**config.mk**
```make
export PLATFORM = ihp-sg13g2
export DESIGN_NAME = prog_loader_flat
export DESIGN_NICKNAME = d
export VERILOG_FILES = /design/src/rtl/prog_loader_if.sv /design/src/rtl/prog_loader.sv /design/src/flat_wrapper.sv
export SDC_FILE = /design/constraint.sdc
export NUM_CORES = 1
export LEC_CHECK = 0
export BUFFER_PORTS_ARGS = -buffer_cell sg13g2_buf_2
export CAP_MARGIN = 20
export CELL_PAD_IN_SITES_DETAIL_PLACEMENT = 1
export CELL_PAD_IN_SITES_GLOBAL_PLACEMENT = 1
export CORE_ASPECT_RATIO = 0.9
export CORE_MARGIN = 30
export CORE_UTILIZATION = 35
export DETAILED_ROUTE_END_ITERATION = 7
export PLACE_DENSITY_LB_ADDON = 0.25
export RECOVER_POWER = 50
export SYNTH_ARGS = -nofsm -noshare
export SYNTH_HDL_FRONTEND = slang
export SYNTH_SLANG_ARGS = --single-unit
```
**constraint.sdc**
```tcl
create_clock -name clk -period 3.6 [get_ports clk]
set_input_delay 0.72 -clock clk [delete_from_list [all_inputs] [get_ports clk]]
set_output_delay 0.72 -clock clk [all_outputs]
set_load 0.005 [all_outputs]
```
**src/rtl/prog_loader_if.sv**
```systemverilog
// prog_loader_if
//   Groups the byte-stream handshake and the core-side instruction-memory
//   write / reset / status signals of the program loader.
//   Parameter: ADDR_W - instruction-memory word-address width.
//   Signals:
//     byte_valid, byte_data[7:0]  byte stream from the source
//     byte_ready                  loader accepts a byte this cycle
//     WD[31:0], WA[ADDR_W-1:0]    instruction word and its word address
//     WE                          one-cycle write strobe for WD/WA
//     core_rst                    active-low reset to the core
//     ControlSignal               core completion flag
//     busy, err                   loader status
//   Modports: master = the loader, slave = source/core side.
`timescale 1ns/1ps
interface prog_loader_if #(
  parameter int ADDR_W = 8
);
  logic              byte_valid;
  logic [7:0]        byte_data;
  logic              byte_ready;
  logic [31:0]       WD;
  logic [ADDR_W-1:0] WA;
  logic              WE;
  logic              core_rst;
  logic              ControlSignal;
  logic              busy;
  logic              err;

  modport master (
    input  byte_valid, byte_data, ControlSignal,
    output byte_ready, WD, WA, WE, core_rst, busy, err
  );

  modport slave (
    output byte_valid, byte_data, ControlSignal,
    input  byte_ready, WD, WA, WE, core_rst, busy, err
  );
endinterface

```
**src/rtl/prog_loader.sv**
```systemverilog
// prog_loader
//   Receives a byte stream (16-bit little-endian word count N, then N
//   little-endian 32-bit words), writes each word into the core's
//   instruction memory while holding the core in reset, then releases the
//   core. A ControlSignal pulse from the running core re-arms the loader.
//   Parameter: ADDR_W - word-address width (max program 2**ADDR_W words,
//              ADDR_W must be at most 15 so the index fits the 16-bit count).
//   Ports:
//     clk  - rising-edge clock
//     rst  - asynchronous active-low reset
//     bus  - prog_loader_if master modport (stream, write path, status)
`timescale 1ns/1ps
module prog_loader #(
  parameter int ADDR_W = 8
) (
  input  logic          clk,
  input  logic          rst,
  prog_loader_if.master bus
);

  typedef enum logic [1:0] {
    HDR_LO = 2'd0,
    HDR_HI = 2'd1,
    LOAD   = 2'd2,
    RUN    = 2'd3
  } loaderState_t;

  // Largest legal word count, one bit wider than the header count so that
  // 2**ADDR_W itself is representable.
  localparam logic [16:0] MaxWords = 17'(64'd1 << ADDR_W);

  loaderState_t      state;
  loaderState_t      nextState;

  logic              byteReady;
  logic              coreRst;
  logic              busyR;
  logic              errR;
  logic              weR;
  logic [31:0]       wdR;
  logic [ADDR_W-1:0] waR;

  logic              byteReadyNext;
  logic              coreRstNext;
  logic              busyNext;

  logic [7:0]        countLo;
  logic [15:0]       lastIdx;
  logic [ADDR_W:0]   wordIdx;
  logic [1:0]        lane;
  logic [23:0]       wordBuf;

  logic              accept;
  logic [15:0]       hdrCount;
  logic              hdrBad;
  logic              lastByte;

  assign accept   = bus.byte_valid & byteReady;
  assign hdrCount = {bus.byte_data, countLo};
  assign hdrBad   = (hdrCount == 16'd0) || ({1'b0, hdrCount} > MaxWords);
  // The final byte of the program is the lane-3 byte of word N-1.
  assign lastByte = (lane == 2'd3) && (16'(wordIdx) == lastIdx);

  // State register.
  always_ff @(posedge clk or negedge rst) begin
    if (!rst) begin
      state <= HDR_LO;
    end else begin
      state <= nextState;
    end
  end

  // Next-state logic: header bytes, payload bytes, then wait for the core.
  always_comb begin
    nextState = state;
    case (state)
      HDR_LO: if (accept) nextState = HDR_HI;
      HDR_HI: if (accept) nextState = hdrBad ? HDR_LO : LOAD;
      LOAD:   if (accept && lastByte) nextState = RUN;
      RUN:    if (bus.ControlSignal) nextState = HDR_LO;
      default: nextState = HDR_LO;
    endcase
  end

  // Output decode from the upcoming state, so the registered outputs change
  // on the same edge as the state they describe. Dropping byte_ready on the
  // edge into RUN guarantees nothing is consumed after the last byte.
  always_comb begin
    byteReadyNext = (nextState != RUN);
    coreRstNext   = (nextState == RUN);
    busyNext      = (nextState == HDR_HI) || (nextState == LOAD);
  end

  // Registered control outputs.
  always_ff @(posedge clk or negedge rst) begin
    if (!rst) begin
      byteReady <= 1'b0;
      coreRst   <= 1'b0;
      busyR     <= 1'b0;
    end else begin
      byteReady <= byteReadyNext;
      coreRst   <= coreRstNext;
      busyR     <= busyNext;
    end
  end

  // Datapath: header capture, byte-lane assembly and the write strobe.
  // Lanes 0..2 collect in wordBuf; the lane-3 byte completes the word
  // straight into WD so the strobe appears one cycle after acceptance and
  // WD otherwise holds the last written word.
  always_ff @(posedge clk or negedge rst) begin
    if (!rst) begin
      countLo <= '0;
      lastIdx <= '0;
      wordIdx <= '0;
      lane    <= '0;
      wordBuf <= '0;
      wdR     <= '0;
      waR     <= '0;
      weR     <= 1'b0;
      errR    <= 1'b0;
    end else begin
      weR <= 1'b0;
      if (accept) begin
        case (state)
          HDR_LO: begin
            countLo <= bus.byte_data;
            errR    <= 1'b0;
          end
          HDR_HI: begin
            if (hdrBad) begin
              errR <= 1'b1;
            end else begin
              lastIdx <= hdrCount - 16'd1;
              wordIdx <= '0;
              lane    <= '0;
            end
          end
          LOAD: begin
            lane <= lane + 2'd1;
            case (lane)
              2'd0: wordBuf[7:0]   <= bus.byte_data;
              2'd1: wordBuf[15:8]  <= bus.byte_data;
              2'd2: wordBuf[23:16] <= bus.byte_data;
              default: begin
                wdR     <= {bus.byte_data, wordBuf};
                waR     <= wordIdx[ADDR_W-1:0];
                weR     <= 1'b1;
                wordIdx <= wordIdx + 1'b1;
              end
            endcase
          end
          default: ;
        endcase
      end
    end
  end

  assign bus.byte_ready = byteReady;
  assign bus.core_rst   = coreRst;
  assign bus.busy       = busyR;
  assign bus.err        = errR;
  assign bus.WE         = weR;
  assign bus.WD         = wdR;
  assign bus.WA         = waR;

endmodule
```
**src/flat_wrapper.sv**
```systemverilog
// flat-port wrapper written by rule: the top's interface ports become plain ports
module prog_loader_flat 
#(
  parameter int ADDR_W = 8
)
  (clk, rst, bus_byte_valid, bus_byte_data, bus_ControlSignal, bus_byte_ready, bus_WD, bus_WA, bus_WE, bus_core_rst, bus_busy, bus_err);
  prog_loader_if #(.ADDR_W(ADDR_W)) bus_i ();
  input  logic clk;
  input  logic rst;
  input wire logic [$bits(bus_i.byte_valid)-1:0] bus_byte_valid;
  input wire logic [$bits(bus_i.byte_data)-1:0] bus_byte_data;
  input wire logic [$bits(bus_i.ControlSignal)-1:0] bus_ControlSignal;
  output wire logic [$bits(bus_i.byte_ready)-1:0] bus_byte_ready;
  output wire logic [$bits(bus_i.WD)-1:0] bus_WD;
  output wire logic [$bits(bus_i.WA)-1:0] bus_WA;
  output wire logic [$bits(bus_i.WE)-1:0] bus_WE;
  output wire logic [$bits(bus_i.core_rst)-1:0] bus_core_rst;
  output wire logic [$bits(bus_i.busy)-1:0] bus_busy;
  output wire logic [$bits(bus_i.err)-1:0] bus_err;
  assign bus_i.byte_valid = bus_byte_valid;
  assign bus_i.byte_data = bus_byte_data;
  assign bus_i.ControlSignal = bus_ControlSignal;
  assign bus_byte_ready = bus_i.byte_ready;
  assign bus_WD = bus_i.WD;
  assign bus_WA = bus_i.WA;
  assign bus_WE = bus_i.WE;
  assign bus_core_rst = bus_i.core_rst;
  assign bus_busy = bus_i.busy;
  assign bus_err = bus_i.err;
  prog_loader #(.ADDR_W(ADDR_W)) u_core (.clk(clk), .rst(rst), .bus(bus_i));
endmodule
```
==> impl_metrics.py, run 1 <==
metrics = {
    "status": {
        "run_status": "finished with violations",
        "failed_checks": "fanout limit",
    },
    "critical_path": {
        "crit_path_max_fanout": 8,
        "worstPathCellList": "buf_2 > nor4_1 > and4_1 > and4_1 > buf_1 > o21ai_1 > mux2_1",
        "critical_path.startpoint_type": "input pin",
        "critPathRequiredTime_ps": 3780,
        "endpoint_kind": "flip-flop",
        "cp_slowest_cell": "sg13g2_and4_1",
        "critPathArrivalTime_ps": 1990,
        "timing.critical_path.slowest_cell_delay_ps": 280,
        "worst_r2r_startpoint": "u_core.bus.byte_ready",
        "r2r_end": "u_core.wordIdx[1]",
        "worst-r2r-cell-count": 8,
        "critPathTopFamily": "simple AND/OR/NAND/NOR gates",
        "critPathBufInv": 2,
        "path_class": "in2reg",
        "r2r_slack_ps": 2100,
        "path_common_cell": "sg13g2_and4_1",
    },
    "timing": {
        "timing_worst_slew_pin_value_ps": 277,
        "rsz0062_at_grt": "false",
        "final.setup_skew_ps": 10.6,
        "final-setup-viol-count": 0,
        "worst_hold_slack_ps": 273,
        "layout_min_cycle_time_ps": 1810,
        "layout_setup_ws_ps": 1790,
        "post-route-period-util": 0.504,
        "max-slew-margin-rel": 0.890,
        "pins_over_their_fanout_limit": 1,
        "totalNegativeSetupSlack_ps": 0,
        "slew_viol_final": 0,
        "highest_clock_rate_mhz": 552,
        "hold_viol_final": 0,
    },
    "floorplan": {
        "num_tap_cells": 0,
        "fp.coreArea_um2": 22900,
        "die_width_um": 220,
        "floorplan.die.height_um": 204,
        "floorplan.initialDensity": 0.352,
        "boundaryPins": 57,
        "dieArea_um2": 44800,
        "rows": 38,
    },
    "pwr": {
        "p_sw_frac": 0.185,
        "total_switching_power_uw": 703,
        "power_frac_clock": 0.265,
        "power_density_nw_per_um2": 405,
        "vdd_drop_max_mv": 2.31,
        "p_comb_frac": 0.137,
        "p_int_mw": 3.09,
        "power.static_leakage_nw": 876,
        "sequentialPowerShare": 0.598,
    },
    "detailed_routing": {
        "wirelength_mm": 15.1,
        "dr_total_vias": 2815,
        "wl_metal4_um": 38,
        "ant_nets": 0,
        "drt_first_pass_iters": 4,
        "post_drt_wl_per_cell_um": 34.5,
        "drt_first_iter_violations": 66,
        "detailroute.wirelength.metal3_mm": 7.47,
        "vias_per_cell": 6.44,
        "post-route-drc-count": 0,
        "drt-metal2-wl_mm": 7.58,
    },
    "finish": {
        "layout.cell_area.non_filler_um2": 9370,
        "post_route_cells_drive_above_1_share": 0.0709,
        "layout.cells.most_common": "sg13g2_dfrbpq_1",
        "area_growth_syn_to_layout_pct": 16.3,
        "finalNetCount": 445,
        "antennaDiodeCount": 0,
        "mostFrequentLayoutCells": "sg13g2_dfrbpq_1 (106), sg13g2_buf_1 (83), sg13g2_mux2_1 (69), sg13g2_inv_1 (17)",
        "fillers": 1447,
        "fin_util": 0.409,
    },
    "yosys": {
        "postSynthNetCount": 350,
        "syn-cell-area_um2": 8050,
        "synth_cell_type_count": 30,
        "yosys_register_bits": 106,
        "synth_warnings": 1,
        "syn_avg_cell_area_um2": 23.8,
        "netlist_instances": 338,
        "synth-seq-area-share": 0.645,
    },
    "placement": {
        "area_after_dpl_um2": 8670,
        "gp_routability_congestion": 0.531,
        "detailed_place_hpwl_mm": 11.6,
        "dp_slack_ps": 1420,
        "port_buffers": 56,
    },
    "run": {
        "drv.max_cap_violation_count": 0,
    },
    "global_routing": {
        "grt_pass1_vias": 3158,
        "grt.total_usage": 0.0461,
        "globalRoute.totalOverflow": 0,
        "grt_max_degree": 17,
        "first_pass_grt_wire_length_mm": 23.1,
        "antenna_found_initial": 0,
    },
    "clocking": {
        "cts-buffers-inserted": 17,
        "cts_hold_buf": 0,
        "ctsRootBufferMaster": "sg13g2_buf_8",
        "clk-insertion-delay-late_ps": 300,
        "cts.htree.levels": 4,
        "clock_sink_count": 106,
        "post_cts.repair.setup_buffers": 0,
        "cts.reportedPaths.clkPinSlew_ps": 30,
        "cts_tree": "done",
        "post_cts_resize_count": 0,
        "cts.path.max_buffers": 2,
    },
    "min_path": {
        "hold_path_end": "u_core.lastIdx[10]",
        "min-delay-path-class": "reg2reg",
        "hold_path_depth": 1,
        "holdCritStartpoint": "u_core.lastIdx[10]",
    },
}
## power groups by stage
| stage | logic, mW | registers (mW) | clock network (mW) |
|---|---|---|---|
| 6_report | 0.521 | 2.27 | 1.01 |
| 5_1_grt | 0.592 | 2.31 | 1.07 |
| 2_1_floorplan | 0.312 | 2.25 | 0 |
| 4_1_cts | 0.590 | 2.28 | 1.03 |
| 3_5_place_dp | 0.586 | 2.29 | 0 |
| 3_3_place_gp | 0.579 | 2.29 | 0 |
## cells in the mapped netlist
cell             instances  area (um^2)
sg13g2_nand2_1          11         79.8
sg13g2_inv_1            11         59.9
sg13g2_or3_1             1         12.7
sg13g2_nor2_1            8         58.1
sg13g2_nand4_1           5         54.4
sg13g2_and3_2            1         12.7
sg13g2_nor2_2            2         21.8
sg13g2_nor2b_1           3         27.2
sg13g2_nor4_2            1         21.8
sg13g2_nand3b_1          2         25.4
sg13g2_or4_1             2         29.0
sg13g2_nor2b_2           1         12.7
sg13g2_a21o_1            4         50.8
sg13g2_mux2_1           69         1250
sg13g2_o21ai_1          16          145
sg13g2_nor3_1            6         54.4
sg13g2_xnor2_1          15          218
sg13g2_dfrbpq_1        106         5190
sg13g2_buf_8             1         23.6
sg13g2_buf_1             9         65.3
sg13g2_a22oi_1           4         43.4
sg13g2_nand3_1          12          109
sg13g2_and2_1           12          109
sg13g2_nor4_1            3         32.7
sg13g2_buf_2             4         36.3
sg13g2_buf_4             2         29.0
sg13g2_and4_1            3         43.5
sg13g2_a21oi_1          16          145
sg13g2_a221oi_1          3         43.5
sg13g2_nand2b_1          5         45.4
## registers in the layout, indices dropped and copies added, names as in the netlist
register,flops
u_core.wordIdx,9
u_core.bus.err,1
u_core.bus.busy,1
u_core.state,2
u_core.lastIdx,16
u_core.bus.WE,1
u_core.bus.WA,8
u_core.bus.byte_ready,1
u_core.bus.WD,32
u_core.countLo,8
u_core.bus.core_rst,1
u_core.lane,2
u_core.wordBuf,24
## cell families after synthesis
group / share of synthesized area
flip-flops: 0.645
AND/OR/NAND/NOR: 0.0930
multiplexers: 0.155
AO/OA/AOI/OAI: 0.0531
buffers and inverters: 0.0266
XOR/XNOR: 0.0270
## layer usage
layer | up-vias | GRT usage | share of wire
Metal5 | - | 0 | 0
Metal2 | 1331 | 0.104 | 0.50
Metal3 | 10 | 0.0823 | 0.50
Metal1 | 1474 | - | -
Metal4 | 0 | 0 | 0.0025
## final cells by class
| type | count | area (um^2) | area share |
|---|---|---|---|
| sequential | 106 | 5190 | 0.554 |
| multi-input combinational | 205 | 2650 | 0.283 |
| clock buffer | 17 | 749 | 0.0800 |
| timing repair buffer | 92 | 684 | 0.0730 |
| inverter | 11 | 59.9 | 0.00639 |
| clock inverter | 6 | 32.7 | 0.00349 |
## how the worst max path moves through the flow
stage                           startpoint            endpoint  cells past startpoint
after floorplan           bus_byte_data[4]  u_core.lastIdx[10]                      6
after global placement    bus_byte_data[4]   u_core.wordIdx[4]                      7
after detailed placement  bus_byte_data[4]   u_core.wordIdx[4]                      7
after CTS                 bus_byte_data[4]   u_core.wordIdx[4]                      7
after global routing        bus_byte_valid   u_core.wordIdx[1]                      9
final                     bus_byte_data[4]   u_core.wordIdx[2]                      7
## per-stage QoR
stage	power, mW	instances
6_report	3.80	437
3_5_place_dp	2.88	414
3_3_place_gp	2.87	414
4_1_cts	3.90	437
2_1_floorplan	2.56	338
5_1_grt	3.97	437
Note: power is estimated with default switching activity, not from simulation.
==> run 2, diff against run 1 <==
- clock period: 3.6 -> 1.9 ns (I/O delays scaled with it)
==> run 2 against run 1 <==
Net effect:
- the flow still finishes with violations (fanout limit)
- critical path type unchanged
- utilization increased by 0.45 points
- setup slack got worse by 1300 ps
- global-route usage increased by 0.15 points
- critical endpoint is now u_core.lastIdx[0]
==> impl_metrics.py, run 2 (same netlist as run 1, synthesis figures left out) <==
metrics = {
    "global_routing": {
        "grt.total_usage": 0.0476,
        "grt_pass1_vias": 3289,
        "antenna_found_initial": 0,
        "globalRoute.totalOverflow": 0,
        "first_pass_grt_wire_length_mm": 23.8,
        "grt_max_degree": 17,
    },
    "timing": {
        "layout_min_cycle_time_ps": 1450,
        "highest_clock_rate_mhz": 692,
        "final.setup_skew_ps": 15.7,
        "pins_over_their_fanout_limit": 1,
        "layout_setup_ws_ps": 454,
        "max-slew-margin-rel": 0.883,
        "post-route-period-util": 0.761,
        "totalNegativeSetupSlack_ps": 0,
        "timing_worst_slew_pin_value_ps": 294,
        "slew_viol_final": 0,
        "rsz0062_at_grt": "false",
        "hold_viol_final": 0,
        "final-setup-viol-count": 0,
    },
    "placement": {
        "port_buffers": 56,
        "dp_slack_ps": 188,
        "gp_routability_congestion": 0.530,
        "detailed_place_hpwl_mm": 11.8,
    },
    "critical_path": {
        "path_class": "in2reg",
        "crit_path_max_fanout": 8,
        "endpoint_kind": "flip-flop",
        "critical_path.startpoint_type": "input pin",
        "critPathArrivalTime_ps": 1610,
        "critPathRequiredTime_ps": 2070,
    },
    "finish": {
        "layout.cells.most_common": "sg13g2_dfrbpq_1",
        "post_route_cells_drive_above_1_share": 0.135,
        "finalNetCount": 452,
        "area_growth_syn_to_layout_pct": 17.6,
        "antennaDiodeCount": 0,
        "mostFrequentLayoutCells": "sg13g2_dfrbpq_1 (106), sg13g2_mux2_1 (69), sg13g2_buf_1 (61), sg13g2_buf_2 (38), sg13g2_inv_1 (17)",
        "largest_register_ff_count": 32,
    },
    "clocking": {
        "ctsRootBufferMaster": "sg13g2_buf_8",
        "post_cts.repair.setup_buffers": 0,
        "cts.htree.levels": 4,
        "cts.path.max_buffers": 2,
        "cts_hold_buf": 0,
        "cts.reportedPaths.clkPinSlew_ps": 30,
        "clock_sink_count": 106,
        "post_cts_resize_count": 0,
        "cts-buffers-inserted": 17,
        "clk-insertion-delay-late_ps": 300,
        "cts_tree": "done",
    },
    "detailed_routing": {
        "dr_total_vias": 2859,
        "ant_nets": 0,
        "uppermost_metal_layer_occupied_by_signal_nets": "Metal4",
        "wl_metal4_um": 106,
        "detailroute.wirelength.metal3_mm": 7.44,
        "drt_first_iter_violations": 80,
        "vias_per_cell": 6.44,
        "post_drt_wl_per_cell_um": 34.9,
        "wirelength_mm": 15.5,
        "drt-metal2-wl_mm": 7.95,
        "post-route-drc-count": 0,
        "drt_first_pass_iters": 4,
    },
    "min_path": {
        "min-delay-path-class": "reg2reg",
    },
    "pwr": {
        "power_density_nw_per_um2": 768,
        "design_power_total_mw": 7.27,
        "vdd_drop_max_mv": 5.25,
        "power.static_leakage_nw": 872,
    },
    "status": {
        "run_status": "finished with violations",
        "failed_checks": "fanout limit",
    },
    "floorplan": {
        "floorplan.die.height_um": 204,
        "floorplan.initialDensity": 0.352,
        "dieArea_um2": 44800,
        "num_tap_cells": 0,
        "die_width_um": 220,
        "rows": 38,
        "boundaryPins": 57,
        "fp.coreArea_um2": 22900,
    },
    "run": {
        "drv.max_cap_violation_count": 0,
    },
}
-- run 2: cell count changes in the layout (fill, tap and decap cells not counted), sizes merged --
cell  change
buf       +7
-- run 2: area by class of cell --
type                       count  area, um^2
fill                        1445       13400
sequential                   106        5190
multi-input combinational    205        2650
inverter                      11        59.9
timing repair buffer          99         787
clock inverter                 6        32.7
clock buffer                  17         749
-- run 2: report_power, final --
group          internal, mW  switching [mW]  total, mW
Clock                  1.27           0.650       1.92
Combinational         0.629           0.423       1.05
Sequential             4.01           0.286       4.30
Total                  5.91            1.36       7.27
-- run 2: per-stage QoR --
step | utilization | std cells | hold slack, ps | area, um^2
3_5_place_dp | 0.382 | 421 | 268 | 8730
2_1_floorplan | - | 338 | 254 | 8050
3_3_place_gp | 0.382 | 421 | 265 | 8730
6_report | 0.414 | 444 | 274 | 9470
4_1_cts | 0.416 | 444 | 277 | 9520
5_1_grt | 0.414 | 444 | 284 | 9470
-- run 2: routing by layer --
metal	GRT usage	up-vias
Metal1	-	1496
Metal2	0.112	1346
Metal3	0.0815	17
Metal4	0	0
Metal5	0	-
-- run 2: worst paths after layout --
check,to,slack (ps),cells after the start,startpoint
min in group asynchronous,u_core.lastIdx[14],420,1,rst
worst max-delay path,u_core.lastIdx[0],450,7,bus_byte_data[4]
worst max register to register,u_core.lastIdx[0],470,6,u_core.countLo[4]
worst min-delay path,u_core.lastIdx[12],270,1,u_core.lastIdx[12]
max in group asynchronous,u_core.bus.WD[22],820,4,rst
worst min register to register,u_core.lastIdx[12],270,1,u_core.lastIdx[12]
-- run 2: worst max-delay path: stages --
cell and delay (ps):
sg13g2_buf_2 90, sg13g2_nor4_1 260, sg13g2_and4_1 250, sg13g2_and4_1 290, sg13g2_buf_1 200, sg13g2_nor2_1 70, sg13g2_a21oi_1 70
==> run 3, diff against run 2 <==
- ABC_AREA: default -> 1
- clock period: 1.9 -> 1.41 ns (I/O delays scaled with it)
==> run 3 against run 2 <==
Net effect:
- the run still ends with fanout limit unresolved
- synthesized area increased by 0.16%
- combinational power decreased by 24%
- routed wire length increased by 1.0%
- sequential power increased by 20%
==> impl_metrics.py, run 3 <==
metrics = {
    "timing": {
        "timing_worst_slew_pin_value_ps": 259,
        "final-setup-viol-count": 0,
        "slew_viol_final": 0,
        "layout_min_cycle_time_ps": 1320,
        "layout_setup_ws_ps": 90.7,
        "totalNegativeSetupSlack_ps": 0,
        "hold_viol_final": 0,
        "rsz0062_at_grt": "false",
        "final.setup_skew_ps": 3.58,
        "post-route-period-util": 0.936,
        "pins_over_their_fanout_limit": 1,
        "max-slew-margin-rel": 0.897,
        "worst_hold_slack_ps": 274,
        "highest_clock_rate_mhz": 758,
    },
    "global_routing": {
        "globalRoute.totalOverflow": 0,
        "first_pass_grt_wire_length_mm": 24.2,
        "grt_use_metal4": 0,
        "grt.total_usage": 0.0478,
        "metal2_usage": 0.109,
        "antenna_found_initial": 0,
        "use_metal3": 0.0837,
        "busiest_layer": "Metal2",
        "grt_max_degree": 17,
        "grt_pass1_vias": 3542,
    },
    "critical_path": {
        "crit_path_max_fanout": 8,
        "path_class": "reg2reg",
        "critPathArrivalTime_ps": 1500,
        "cp_slowest_cell": "sg13g2_dfrbpq_1",
        "endpoint_kind": "flip-flop",
        "worstPathCellList": "inv_2 > nor2_2 > inv_2 > nor2_2 > inv_1 > nor2_1 > buf_1 > buf_2 > buf_1 > mux2_1",
        "timing.critical_path.slowest_cell_delay_ps": 190,
        "critical_path.startpoint_type": "flip-flop",
        "critPathRequiredTime_ps": 1590,
    },
    "clocking": {
        "clock_sink_count": 106,
        "ctsRootBufferMaster": "sg13g2_buf_8",
        "cts_hold_buf": 0,
        "cts_tree": "done",
        "cts.path.max_buffers": 2,
        "cts.htree.levels": 4,
        "clk-insertion-delay-late_ps": 300,
        "cts-buffers-inserted": 17,
        "cts.reportedPaths.clkPinSlew_ps": 30,
    },
    "finish": {
        "layout.cell_area.non_filler_um2": 9770,
        "fin_util": 0.427,
        "antennaDiodeCount": 0,
        "post_route_cells_drive_above_1_share": 0.140,
        "area_growth_syn_to_layout_pct": 21.1,
        "mostFrequentLayoutCells": "sg13g2_dfrbpq_1 (105), sg13g2_buf_1 (79), sg13g2_nand2_1 (70), sg13g2_buf_2 (42), sg13g2_o21ai_1 (41)",
        "layout.cells.most_common": "sg13g2_dfrbpq_1",
        "largest_register_ff_count": 32,
        "finalNetCount": 559,
    },
    "yosys": {
        "synthDominantAreaCellType": "sg13g2_dfrbpq_1",
        "synth_flop_cell": "sg13g2_dfrbpq_1",
        "netlist_instances": 418,
        "yosys_register_bits": 106,
        "synth-seq-area-share": 0.644,
        "netlist_top_cells_count": "sg13g2_dfrbpq_1 (106), sg13g2_nand2_1 (70), sg13g2_o21ai_1 (41)",
        "synth_warnings": 1,
        "synth_most_common_cell": "sg13g2_dfrbpq_1",
        "synthTopCellsByArea": "sg13g2_dfrbpq_1 (64%), sg13g2_nand2_1 (6.3%), sg13g2_mux2_1 (5.8%), sg13g2_o21ai_1 (4.6%), sg13g2_nor2_1 (3.1%)",
        "syn-cell-area_um2": 8070,
        "synth_cell_type_count": 27,
        "syn_avg_cell_area_um2": 19.3,
        "synth_largest_type_area_fraction": 0.644,
        "postSynthNetCount": 430,
    },
    "placement": {
        "area_after_dpl_um2": 8980,
        "dp_slack_ps": -45.6,
        "detailed_place_hpwl_mm": 12.2,
        "gp_routability_congestion": 0.522,
        "port_buffers": 56,
    },
    "status": {
        "failed_checks": "fanout limit",
        "run_status": "finished with violations",
    },
    "detailed_routing": {
        "post-route-drc-count": 0,
        "vias_per_cell": 5.90,
        "ant_nets": 0,
        "drt_first_iter_violations": 94,
        "wirelength_mm": 15.7,
        "drt_first_pass_iters": 4,
        "dr_total_vias": 3250,
        "post_drt_wl_per_cell_um": 28.4,
    },
    "floorplan": {
        "fp.coreArea_um2": 22900,
        "floorplan.die.height_um": 204,
        "dieArea_um2": 44900,
        "die_width_um": 220,
        "num_tap_cells": 0,
        "boundaryPins": 57,
        "rows": 38,
        "floorplan.initialDensity": 0.352,
    },
    "pwr": {
        "power_density_nw_per_um2": 873,
        "power.static_leakage_nw": 827,
        "vdd_drop_max_mv": 14.1,
    },
    "run": {
        "drv.max_cap_violation_count": 0,
    },
    "min_path": {
        "min-delay-path-class": "reg2reg",
    },
}
-- run 3: final timing paths --
path	startpoint	slack (ps)	endpoint	depth (start not counted)
max	u_core.state[1]	90	u_core.bus.WA[4]	10
min	u_core.lastIdx[10]	270	u_core.lastIdx[10]	1
max reg2reg	u_core.state[1]	90	u_core.bus.WA[4]	10
min reg2reg	u_core.lastIdx[10]	270	u_core.lastIdx[10]	1
max in group asynchronous	rst	550	u_core.bus.WD[10]	3
min in group asynchronous	rst	430	u_core.countLo[0]	2
-- run 3: timing repair --
item / 4_1_cts / 5_1_grt
resized for setup: 0 / 6
hold endpoints to repair: 0 / 0
setup buffers: 0 / 2
endpoints found under the setup margin: 0 / 12
-- run 3: logic make-up after synthesis --
kind of cell           Yosys count  share of synthesized area
AND/OR/NAND/NOR                160                      0.160
flip-flops                     106                      0.644
AO/OA/AOI/OAI                   63                     0.0715
buffers and inverters           49                     0.0414
multiplexers                    26                     0.0585
XOR/XNOR                        14                     0.0252
-- run 3: cell type report --
cell class	count	area, um^2
Clock inverter	6	32.7
Sequential cell	106	5190
Inverter	33	185
Clock buffer	17	749
Fill cell	1550	13100
Multi-Input combinational cell	263	2560
Timing Repair Buffer	126	1050
-- run 3: worst max-delay path, delay by kind of cell (launching register included) --
kind	cells	cell delay [ps]
buffers and inverters	6	560
and+or+nand+nor	3	270
DFF	1	190
muxes	1	190
-- run 3: power breakdown --
| part | internal (mW) | switching (mW) |
|---|---|---|
| registers | 4.92 | 0.231 |
| logic | 0.366 | 0.430 |
| clock network | 1.71 | 0.864 |
-- run 3: layer usage --
metal	part of all wire	vias up	wire length, um
Metal2	0.51	1509	8050
Metal5	0	-	0
Metal4	0.0022	0	35
Metal3	0.48	10	7580
Metal1	-	1731	-
-- run 3: per-stage QoR --
step,power (mW),std cells
3_3_place_gp,5.99,526
6_report,8.53,551
5_1_grt,8.87,551
2_1_floorplan,5.56,418
3_5_place_dp,6.04,526
4_1_cts,8.64,549
